==> config.mk <==
export PLATFORM = asap7
export DESIGN_NAME = rf_wb_arbiter
export DESIGN_NICKNAME = d
export VERILOG_FILES = /design/src/rtl/rf_wb_arbiter.sv
export SDC_FILE = /design/constraint.sdc
export NUM_CORES = 1
export LEC_CHECK = 0
export BUFFER_PORTS_ARGS = -buffer_cell BUFx2_ASAP7_75t_R
export CAP_MARGIN = 20
export CELL_PAD_IN_SITES_DETAIL_PLACEMENT = 0
export CELL_PAD_IN_SITES_GLOBAL_PLACEMENT = 1
export CORE_MARGIN = 0.5
export CORE_UTILIZATION = 44
export CORNER = WC
export DETAILED_ROUTE_END_ITERATION = 10
export GPL_TIMING_DRIVEN = 0
export PLACE_DENSITY = 0.95
export SLEW_MARGIN = 10
export SYNTH_ARGS = -nofsm -noshare
export SYNTH_HDL_FRONTEND = slang
export SYNTH_SLANG_ARGS = --single-unit
export TNS_END_PERCENT = 50
==> constraint.sdc <==
# times in ps, capacitances in fF
create_clock -name clk -period 950 [get_ports clk]
set_clock_uncertainty 15 [all_clocks]
set_input_delay 47.5 -clock clk [delete_from_list [all_inputs] [get_ports clk]]
set_output_delay 47.5 -clock clk [all_outputs]
set_load 5 [all_outputs]
==> src/rtl/rf_wb_arbiter.sv <==
// Shares the register-file write port between the pipeline writeback (A) and the
// long-latency unit (B), with a starvation guard for B and a pending-write scoreboard.
module rf_wb_arbiter #(
    parameter int XLEN     = 32,
    parameter int MAX_WAIT = 4
) (
    input  logic            clk,
    input  logic            rst,
    input  logic            a_valid,
    output logic            a_ready,
    input  logic [4:0]      a_rd,
    input  logic [XLEN-1:0] a_data,
    input  logic            b_valid,
    output logic            b_ready,
    input  logic [4:0]      b_rd,
    input  logic [XLEN-1:0] b_data,
    input  logic            iss_valid,
    input  logic [4:0]      iss_rd,
    output logic            rf_we,
    output logic [4:0]      rf_rd,
    output logic [XLEN-1:0] rf_wdata,
    output logic [31:0]     pending,
    output logic            b_starve
);

    localparam int CNT_W = $clog2(MAX_WAIT + 1);
    localparam logic [CNT_W-1:0] WAIT_LAST = CNT_W'(MAX_WAIT - 1);

    typedef enum logic {
        NORMAL,
        FORCE_B
    } state_t;

    state_t            state_q, state_d;
    logic [CNT_W-1:0]  wait_cnt_q, wait_cnt_d;
    logic              rf_we_q, rf_we_d;
    logic [4:0]        rf_rd_q, rf_rd_d;
    logic [XLEN-1:0]   rf_wdata_q, rf_wdata_d;
    logic [31:0]       pending_q, pending_d;
    logic              a_hs, b_hs;

    // Readies depend only on state and a_valid, never on b_valid.
    always_comb begin
        a_ready  = (state_q == NORMAL);
        b_ready  = (state_q == FORCE_B) || !a_valid;
        b_starve = (state_q == FORCE_B);
    end

    assign a_hs = a_valid && a_ready;
    assign b_hs = b_valid && b_ready;

    always_comb begin
        state_d    = state_q;
        wait_cnt_d = wait_cnt_q;
        case (state_q)
            NORMAL: begin
                if (b_valid && !b_ready) begin
                    if (wait_cnt_q == WAIT_LAST) begin
                        state_d = FORCE_B;
                    end else begin
                        wait_cnt_d = wait_cnt_q + 1'b1;
                    end
                end else begin
                    wait_cnt_d = '0;
                end
            end
            FORCE_B: begin
                wait_cnt_d = '0;
                if (b_hs || !b_valid) begin
                    state_d = NORMAL;
                end
            end
        endcase
    end

    always_comb begin
        rf_we_d    = 1'b0;
        rf_rd_d    = rf_rd_q;
        rf_wdata_d = rf_wdata_q;
        if (a_hs) begin
            rf_we_d    = (a_rd != 5'd0);
            rf_rd_d    = a_rd;
            rf_wdata_d = a_data;
        end else if (b_hs) begin
            rf_we_d    = (b_rd != 5'd0);
            rf_rd_d    = b_rd;
            rf_wdata_d = b_data;
        end
    end

    // Clear first so a same-cycle issue to the same register (a new producer) wins.
    always_comb begin
        pending_d = pending_q;
        if (b_hs) begin
            pending_d[b_rd] = 1'b0;
        end
        if (iss_valid && (iss_rd != 5'd0)) begin
            pending_d[iss_rd] = 1'b1;
        end
        pending_d[0] = 1'b0;
    end

    always_ff @(posedge clk or posedge rst) begin
        if (rst) begin
            state_q    <= NORMAL;
            wait_cnt_q <= '0;
            rf_we_q    <= 1'b0;
            rf_rd_q    <= 5'd0;
            rf_wdata_q <= '0;
            pending_q  <= '0;
        end else begin
            state_q    <= state_d;
            wait_cnt_q <= wait_cnt_d;
            rf_we_q    <= rf_we_d;
            rf_rd_q    <= rf_rd_d;
            rf_wdata_q <= rf_wdata_d;
            pending_q  <= pending_d;
        end
    end

    assign rf_we    = rf_we_q;
    assign rf_rd    = rf_rd_q;
    assign rf_wdata = rf_wdata_q;
    assign pending  = pending_q;

endmodule

==> asap7_excerpts/config.mk <==
# Excerpt of asap7/config.mk
# A value set with ?= is a default, which the design's own settings replace.
export DONT_USE_CELLS          = *x1p*_ASAP7* *xp*_ASAP7*
export DONT_USE_CELLS          += SDF* ICG*
export IO_PLACER_H             ?= M4
export IO_PLACER_V             ?= M5
export MIN_ROUTING_LAYER       ?= M2
export MIN_CLK_ROUTING_LAYER   ?= M4
export MAX_ROUTING_LAYER       ?= M7
==> asap7_excerpts/tech.lef <==
# Excerpt of asap7/lef/asap7_tech_1x_201209.lef
LAYER M2
  TYPE ROUTING ;
  DIRECTION HORIZONTAL ;
  WIDTH 0.018 ;
  PITCH 0.045 0.036 ;
END M2
LAYER M3
  TYPE ROUTING ;
  DIRECTION VERTICAL ;
  PITCH 0.036 ;
  WIDTH 0.018 ;
END M3
LAYER M4
  TYPE ROUTING ;
  DIRECTION HORIZONTAL ;
  PITCH 0.048 ;
  WIDTH 0.024 ;
END M4
LAYER M5
  TYPE ROUTING ;
  DIRECTION VERTICAL ;
  PITCH 0.048 ;
  WIDTH 0.024 ;
END M5
LAYER M6
  TYPE ROUTING ;
  DIRECTION HORIZONTAL ;
  PITCH 0.064 ;
  WIDTH 0.032 ;
END M6
LAYER M7
  TYPE ROUTING ;
  DIRECTION VERTICAL ;
  PITCH 0.064 ;
  WIDTH 0.032 ;
  TYPE ROUTING ;
  DIRECTION VERTICAL ;
END M7
# Excerpt of asap7/lef/asap7sc7p5t_28_R_1x_220121a.lef
SITE asap7sc7p5t
  CLASS CORE ;
  SIZE 0.054 BY 0.270 ;
END asap7sc7p5t
==> asap7_excerpts/setRC.tcl <==
# Excerpt of asap7/setRC.tcl
# kohm/um and fF/um, for estimates until the routed wires are extracted.
set_layer_rc -layer M2 -resistance 4.62311E-02 -capacitance 1.84542E-01
set_layer_rc -layer M3 -resistance 3.63251E-02 -capacitance 1.53955E-01
set_layer_rc -layer M4 -resistance 2.03083E-02 -capacitance 1.89434E-01
set_layer_rc -layer M5 -resistance 1.93005E-02 -capacitance 1.71593E-01
set_layer_rc -layer M6 -resistance 1.18619E-02 -capacitance 1.76146E-01
set_layer_rc -layer M7 -resistance 1.25311E-02 -capacitance 1.47030E-01
set_wire_rc -signal -resistance 3.23151E-02 -capacitance 1.73323E-01
set_wire_rc -clock -resistance 5.13971E-02 -capacitance 1.44549E-01
==> asap7_excerpts/cells.lib <==
/* Parts of the Liberty data used for synthesis and timing (excerpt, values as in the source).
   Cells: for some kinds of gate, the type with the most instances after synthesis. It also covers
   part of the worst setup path after synthesis. Some of that path's arcs have their delay table,
   with only the index points near the path's slews and loads. All files have the units and
   conditions of the first. Other cells, attributes and tables are omitted. */
/* asap7/lib/NLDM/asap7sc7p5t_AO_RVT_SS_nldm_211120.lib.gz */
library (asap7sc7p5t_AO_RVT_SS_nldm_211120) {
  delay_model : table_lookup;
  capacitive_load_unit (1,ff);
  leakage_power_unit : "1pW";
  time_unit : "1ps";
  voltage_unit : "1V";
  nom_temperature : 100;
  nom_voltage : 0.63;
  operating_conditions (PVT_0P63V_100C) {
    process : 1;
    temperature : 100;
    voltage : 0.63;
  }
  cell (AO221x1_ASAP7_75t_R) {
    area : 0.1458;
    leakage_power () {
      value : 1552.65;
    }
    pin (Y) {
      direction : output;
      function : "(A1 * A2) + (B1 * B2) + (C)";
    }
    pin (A1) {
      direction : input;
      capacitance : 0.437155;
      rise_capacitance : 0.434319;
      fall_capacitance : 0.437155;
    }
    pin (A2) {
      direction : input;
      capacitance : 0.404668;
      rise_capacitance : 0.403759;
      fall_capacitance : 0.404668;
    }
    pin (B1) {
      direction : input;
      capacitance : 0.483656;
      rise_capacitance : 0.483545;
      fall_capacitance : 0.483656;
    }
    pin (B2) {
      direction : input;
      capacitance : 0.451061;
      rise_capacitance : 0.451061;
      fall_capacitance : 0.44697;
    }
    pin (C) {
      direction : input;
      capacitance : 0.447895;
      rise_capacitance : 0.443705;
      fall_capacitance : 0.447895;
    }
  }
}
/* asap7/lib/NLDM/asap7sc7p5t_INVBUF_RVT_SS_nldm_220122.lib.gz */
library (asap7sc7p5t_INVBUF_RVT_SS_nldm_211120) {
  lu_table_template (delay_template_7x7_x1) {
    variable_1 : input_net_transition;
    variable_2 : total_output_net_capacitance;
  }
  cell (BUFx2_ASAP7_75t_R) {
    area : 0.0729;
    pin (Y) {
      direction : output;
      function : "A";
      timing () {
        related_pin : "A";
        timing_sense : positive_unate;
        timing_type : combinational;
        cell_rise (delay_template_7x7_x1) {
          index_1 ("20, 40, 80");
          index_2 ("5.76, 11.52");
          values ( \
            "44.8399, 63.53", \
            "51.6744, 70.2806", \
            "62.1418, 80.8792" \
          );
        }
      }
    }
    pin (A) {
      direction : input;
      capacitance : 0.5065;
      rise_capacitance : 0.5065;
      fall_capacitance : 0.506375;
    }
  }
  cell (BUFx3_ASAP7_75t_R) {
    area : 0.08748;
    pin (Y) {
      direction : output;
      function : "A";
      timing () {
        related_pin : "A";
        timing_sense : positive_unate;
        timing_type : combinational;
        cell_rise (delay_template_7x7_x1) {
          index_1 ("20, 40");
          index_2 ("1.44, 2.88, 5.76, 11.52");
          values ( \
            "27.1431, 30.8771, 37.5719, 50.2205", \
            "33.8486, 37.6256, 44.2903, 56.9299" \
          );
        }
      }
    }
    pin (A) {
      direction : input;
      capacitance : 0.587707;
      rise_capacitance : 0.587656;
      fall_capacitance : 0.587707;
    }
  }
  cell (INVx1_ASAP7_75t_R) {
    area : 0.04374;
    leakage_power () {
      value : 707.158;
    }
    pin (Y) {
      direction : output;
      function : "!A";
      timing () {
        related_pin : "A";
        timing_sense : negative_unate;
        timing_type : combinational;
        cell_rise (delay_template_7x7_x1) {
          index_1 ("20, 40, 80");
          index_2 ("0.72, 1.44, 2.88");
          values ( \
            "15.21, 20.0288, 29.3156", \
            "20.1677, 26.8262, 36.9058", \
            "26.7299, 36.0015, 49.924" \
          );
        }
      }
    }
    pin (A) {
      direction : input;
      capacitance : 0.578766;
      rise_capacitance : 0.578766;
      fall_capacitance : 0.578112;
    }
  }
}
/* asap7/lib/NLDM/asap7sc7p5t_OA_RVT_SS_nldm_211120.lib.gz */
library (asap7sc7p5t_OA_RVT_SS_nldm_211120) {
  lu_table_template (delay_template_7x7_x1) {
    variable_1 : input_net_transition;
    variable_2 : total_output_net_capacitance;
  }
  cell (OA21x2_ASAP7_75t_R) {
    area : 0.10206;
    pin (Y) {
      direction : output;
      function : "(A1 * B) + (A2 * B)";
      timing () {
        related_pin : "A2";
        timing_sense : positive_unate;
        timing_type : combinational;
        cell_rise (delay_template_7x7_x1) {
          index_1 ("20, 40, 80");
          index_2 ("1.44, 2.88, 5.76");
          values ( \
            "34.4244, 40.1702, 50.2731", \
            "40.7443, 46.4653, 56.5357", \
            "50.5105, 56.3339, 66.6191" \
          );
        }
      }
    }
    pin (A1) {
      direction : input;
      capacitance : 0.513005;
      rise_capacitance : 0.508331;
      fall_capacitance : 0.513005;
    }
    pin (A2) {
      direction : input;
      capacitance : 0.542924;
      rise_capacitance : 0.542924;
      fall_capacitance : 0.542145;
    }
    pin (B) {
      direction : input;
      capacitance : 0.531608;
      rise_capacitance : 0.531608;
      fall_capacitance : 0.525547;
    }
  }
}
/* asap7/lib/NLDM/asap7sc7p5t_SEQ_RVT_SS_nldm_220123.lib */
library (asap7sc7p5t_SEQ_RVT_SS_nldm_220123) {
  lu_table_template (delay_template_7x7) {
    variable_1 : input_net_transition;
    variable_2 : total_output_net_capacitance;
  }
  cell (DFFASRHQNx1_ASAP7_75t_R) {
    area : 0.37908;
    leakage_power () {
      value : 4004.39;
    }
    pin (QN) {
      direction : output;
      function : "IQN";
      timing () {
        related_pin : "CLK";
        timing_sense : non_unate;
        timing_type : rising_edge;
        cell_fall (delay_template_7x7) {
          index_1 ("5, 10, 20");
          index_2 ("5.76, 11.52, 23.04");
          values ( \
            "124.444, 157.11, 215.258", \
            "126.286, 158.988, 217.08", \
            "129.978, 162.66, 220.817" \
          );
        }
      }
    }
    pin (CLK) {
      direction : input;
      capacitance : 0.433982;
      rise_capacitance : 0.433982;
      fall_capacitance : 0.433396;
    }
    pin (D) {
      direction : input;
      capacitance : 0.527811;
      rise_capacitance : 0.527811;
      fall_capacitance : 0.521693;
    }
    pin (RESETN) {
      direction : input;
      capacitance : 0.704025;
      rise_capacitance : 0.704025;
      fall_capacitance : 0.701066;
    }
    pin (SETN) {
      direction : input;
      capacitance : 1.02641;
      rise_capacitance : 1.02641;
      fall_capacitance : 1.0259;
    }
    ff (IQN,IQNN) {
      clear : "!SETN";
      clocked_on : "CLK";
      next_state : "!D";
      preset : "!RESETN";
    }
  }
}
/* asap7/lib/NLDM/asap7sc7p5t_SIMPLE_RVT_SS_nldm_211120.lib.gz */
library (asap7sc7p5t_SIMPLE_RVT_SS_nldm_211120) {
  lu_table_template (delay_template_7x7_x1) {
    variable_1 : input_net_transition;
    variable_2 : total_output_net_capacitance;
  }
  cell (AND2x4_ASAP7_75t_R) {
    area : 0.1458;
    pin (Y) {
      direction : output;
      function : "(A * B)";
      timing () {
        related_pin : "A";
        timing_sense : positive_unate;
        timing_type : combinational;
        cell_fall (delay_template_7x7_x1) {
          index_1 ("80, 160");
          index_2 ("2.88, 5.76, 11.52");
          values ( \
            "52.9337, 57.8123, 65.9665", \
            "68.7094, 74.0895, 82.6853" \
          );
        }
      }
    }
    pin (A) {
      direction : input;
      capacitance : 0.952813;
      rise_capacitance : 0.952813;
      fall_capacitance : 0.933266;
    }
    pin (B) {
      direction : input;
      capacitance : 0.914873;
      rise_capacitance : 0.914334;
      fall_capacitance : 0.914873;
    }
  }
}
-- The excerpt's cells in the synthesized netlist
- cells by type (cell ; count ; total area (um^2)):
    INVx1 ; 85 ; 3.718
    DFFASRHQNx1 ; 73 ; 27.673
    AO221x1 ; 62 ; 9.040
    OA21x2 ; 36 ; 3.674
    BUFx2 ; 28 ; 2.041
    BUFx3 ; 5 ; 0.437
    AND2x4 ; 1 ; 0.146
    types not in the excerpt (19) ; 112 ; 13.472
    total ; 402 ; 60.201

-- Worst setup path after synthesis, arc by arc
OpenSTA, ideal clock, no wires.
- kind: register to register
- clock arrival at the launching flip-flop: 0.0 ps
- arcs (cell ; arc ; transitions ; input transition (ps) ; load capacitance (fF) ; arc delay (ps)):
    DFFASRHQNx1 ; CLK->QN ; rise->fall ; 0.0 ; 6.44 ; 126.5
    AND2x4 ; A->Y ; fall->fall ; 93.1 ; 4.19 ; 57.8
    INVx1 ; A->Y ; fall->rise ; 21.2 ; 1.09 ; 18.1
    BUFx3 ; A->Y ; rise->rise ; 22.0 ; 5.32 ; 37.2
    BUFx2 ; A->Y ; rise->rise ; 31.4 ; 9.89 ; 62.1
    OA21x2 ; A2->Y ; rise->rise ; 75.2 ; 0.53 ; 45.7
- arrival: 347.3 ps
- data required time: 900.5 ps
- setup slack: 553.2 ps

==> metrics.csv <==
metric,value,unit
outcome,"complete, no violations",
WHS Endpoint,pending[31]$_DFF_PP0_,
Die W,12.7,um
TritonRoute pass-1 iters,4,
design area,87.4,um^2
Synth top area share,46.0,%
final period utilization,51.0,%
Worst setup EP type,primary output,
first-pass GRT wire length,2.47,mm
Worst Min Path Start,iss_rd[2],
Hold Path Depth,3,
"Clk pin slew, worst setup/hold paths",36,ps
GPL Wtd Cong,0.568,
"Distinct cells, synth",26,
Hold WC Path Type,input pin to flip-flop,
Synth area leader,DFFASRHQNx1,
cts bufs inserted,9,
ys flop type,DFFASRHQNx1,
number of setup buffers added after CTS,0,
FF-to-FF End,rf_wdata[6]$_DFFE_PP0P_,
via/cell ratio,6.59,
setup TNS,0,ps
DRT iter0 DRCs,140,
Post-route DRC,0,
All-Layer GR Usage,11.9,%
clk buf depth,2,
H-Tree Depth,3,
CTS tree,built,
CP max FO,10,
area grow syn2layout,45.2,%
R2R Path Start,b_starve$_DFF_PP0_,
share of the yosys chip area belonging to registers,46.0,%
Die Span Y,12.7,um
Starting Density,44.7,%
CTS Hold Buffers Added,110,
Lkg Pwr,833,nW
"Clk Latency, worst-skew pair",91,ps
RSZ-0062 raised after global routing,false,
Placed Area,77.5,um^2
ANT nets after route,0,
Total Die Area,161,um^2
antenna cells,0,
# clock sinks,73,
Rel. slew slack,68.0,%
PortBufs,150,
Worst VDD drop,0.000909,V
Gate Count Post-Synth,402,
"Slew Viols, Final",0,
core area,135,um^2
pin count of the biggest net entering global routing,37,
element type at the critical path start,flip-flop,
number of global-route vias before repair,5184,
routed len/inst,1.88,um
Tmin final,484,ps
Synth Warn #,1,
Post-synth ARST share,100,%
Worst Path Required,888,ps
max_cap viols,0,
post-CTS sizing,0,
synth top area cells,"DFFASRHQNx1 (46%), AO221x1 (15%), OA31x2 (8.7%), INVx1 (6.2%), OA21x2 (6.1%)",
hpwl dp,1.11,mm
# setup viols final,0,
WP data arrival,422,ps
PnR Total Power,0.174,mW
kind of critical path,flip-flop to primary output,
syn avg cell area,0.150,um^2
Commonest cells post-synth,"INVx1 (85), DFFASRHQNx1 (73), AO221x1 (62), NOR2x1 (37), OA21x2 (36)",
vias,5519,
Least-Margin Pin Slew,102,ps
Routed Wire Length,1.58,mm
Post-Syn Area,60.2,um^2
final net count,831,
total gr overflow,0,
share of cells above drive strength 1,50.9,%
cell area power density,1990,mW/mm^2
Max Freq,2.06,GHz
# rows,43,
root buf cell,BUFx4,
worst reg2reg path depth,6,
Seq cells post-synth,73,
IO Pins,157,
r2r setup slk,561,ps
"Hold Vio Cnt, Final",0,
most common cell in the netlist,INVx1,
## stage by stage
stage	setup slack (ps)	hold slack (ps)	utilization, %	instances
CTS	465	6.85	64.8	838
floorplan	553	43.1	-	474
global placement	431	72.8	57.0	710
finish	466	9.27	64.8	838
global route	447	3.71	64.8	838
detailed placement	570	49.1	57.5	712
## sequential cells by signal (all words and copies together), names as in the netlist
signal      count
pending        31
rf_wdata       32
rf_rd           5
b_starve        1
rf_we           1
wait_cnt_q      3
## worst max path at each step
stage	to	start	cells past startpoint	slack, ps
final	b_ready	b_starve$_DFF_PP0_	5	466
after global routing	b_ready	b_starve$_DFF_PP0_	5	447
after CTS	b_ready	b_starve$_DFF_PP0_	5	465
after detailed placement	b_ready	b_starve$_DFF_PP0_	5	570
after global placement	pending[27]$_DFF_PP0_	rst	2	431
after floorplan	b_starve$_DFF_PP0_	rst	1	553
## critical path, stage by stage (launching register included)
cell,delay (ps)
DFFASRHQNx1,106
AND2x4,48
INVx1,19
BUFx3,42
BUFx2,56
BUFx2,55
## routing by layer
metal  share of wire (%)  GRT usage, %  vias to the layer above  wire length, um
M7                     0             0                        -                0
M2                    34          26.9                     2921              537
M1                     -             -                     2034                -
M4                    12          3.15                       75              197
M3                    50          24.6                      489              792
M5                   3.2          3.63                        0               51
M6                     0             0                        0                0
## area by class of cell
| class | count | area (um^2) |
|---|---|---|
| tie | 74 | 3.24 |
| tap | 86 | 2.51 |
| buffer | 36 | 2.89 |
| clock inverter | 3 | 0.233 |
| timing repair buffer | 262 | 19.6 |
| inverter | 85 | 3.76 |
| multi-input combinational | 206 | 25.8 |
| fill | 695 | 47.4 |
| sequential | 73 | 27.7 |
| clock buffer | 13 | 1.68 |
## kinds of logic (layout without fill, tap and decap cells)
group | Yosys count | after routing | synth area share, %
DFF | 73 | 73 | 46.0
buffers and inverters | 121 | 399 | 11.0
AOI/OAI and AO/OA | 132 | 132 | 31.6
and+or+nand+nor | 74 | 74 | 11.3
other | 2 | 74 | 0.145
## power by group
group	internal, mW	total [mW]	switching, mW	leakage, nW
Combinational	0.0254	0.0544	0.0284	601
Sequential	0.0649	0.0680	0.00297	198
Clock	0.0268	0.0516	0.0248	33.5
## cells in the final DEF (no fill, tap or decap), types with 3 or more instances in the layout
master / n
BUFx3: 5
OR4x1: 5
AO21x1: 4
AO221x1: 62
AO32x1: 5
BUFx2: 288
OR3x1: 4
OA31x2: 24
BUFx4: 9
DFFASRHQNx1: 73
TIEHIx1: 73
NOR2x1: 37
AND3x1: 11
AND2x2: 5
OR5x1: 3
INVx1: 84
OA21x2: 36
(Power assumes the default switching activity.)
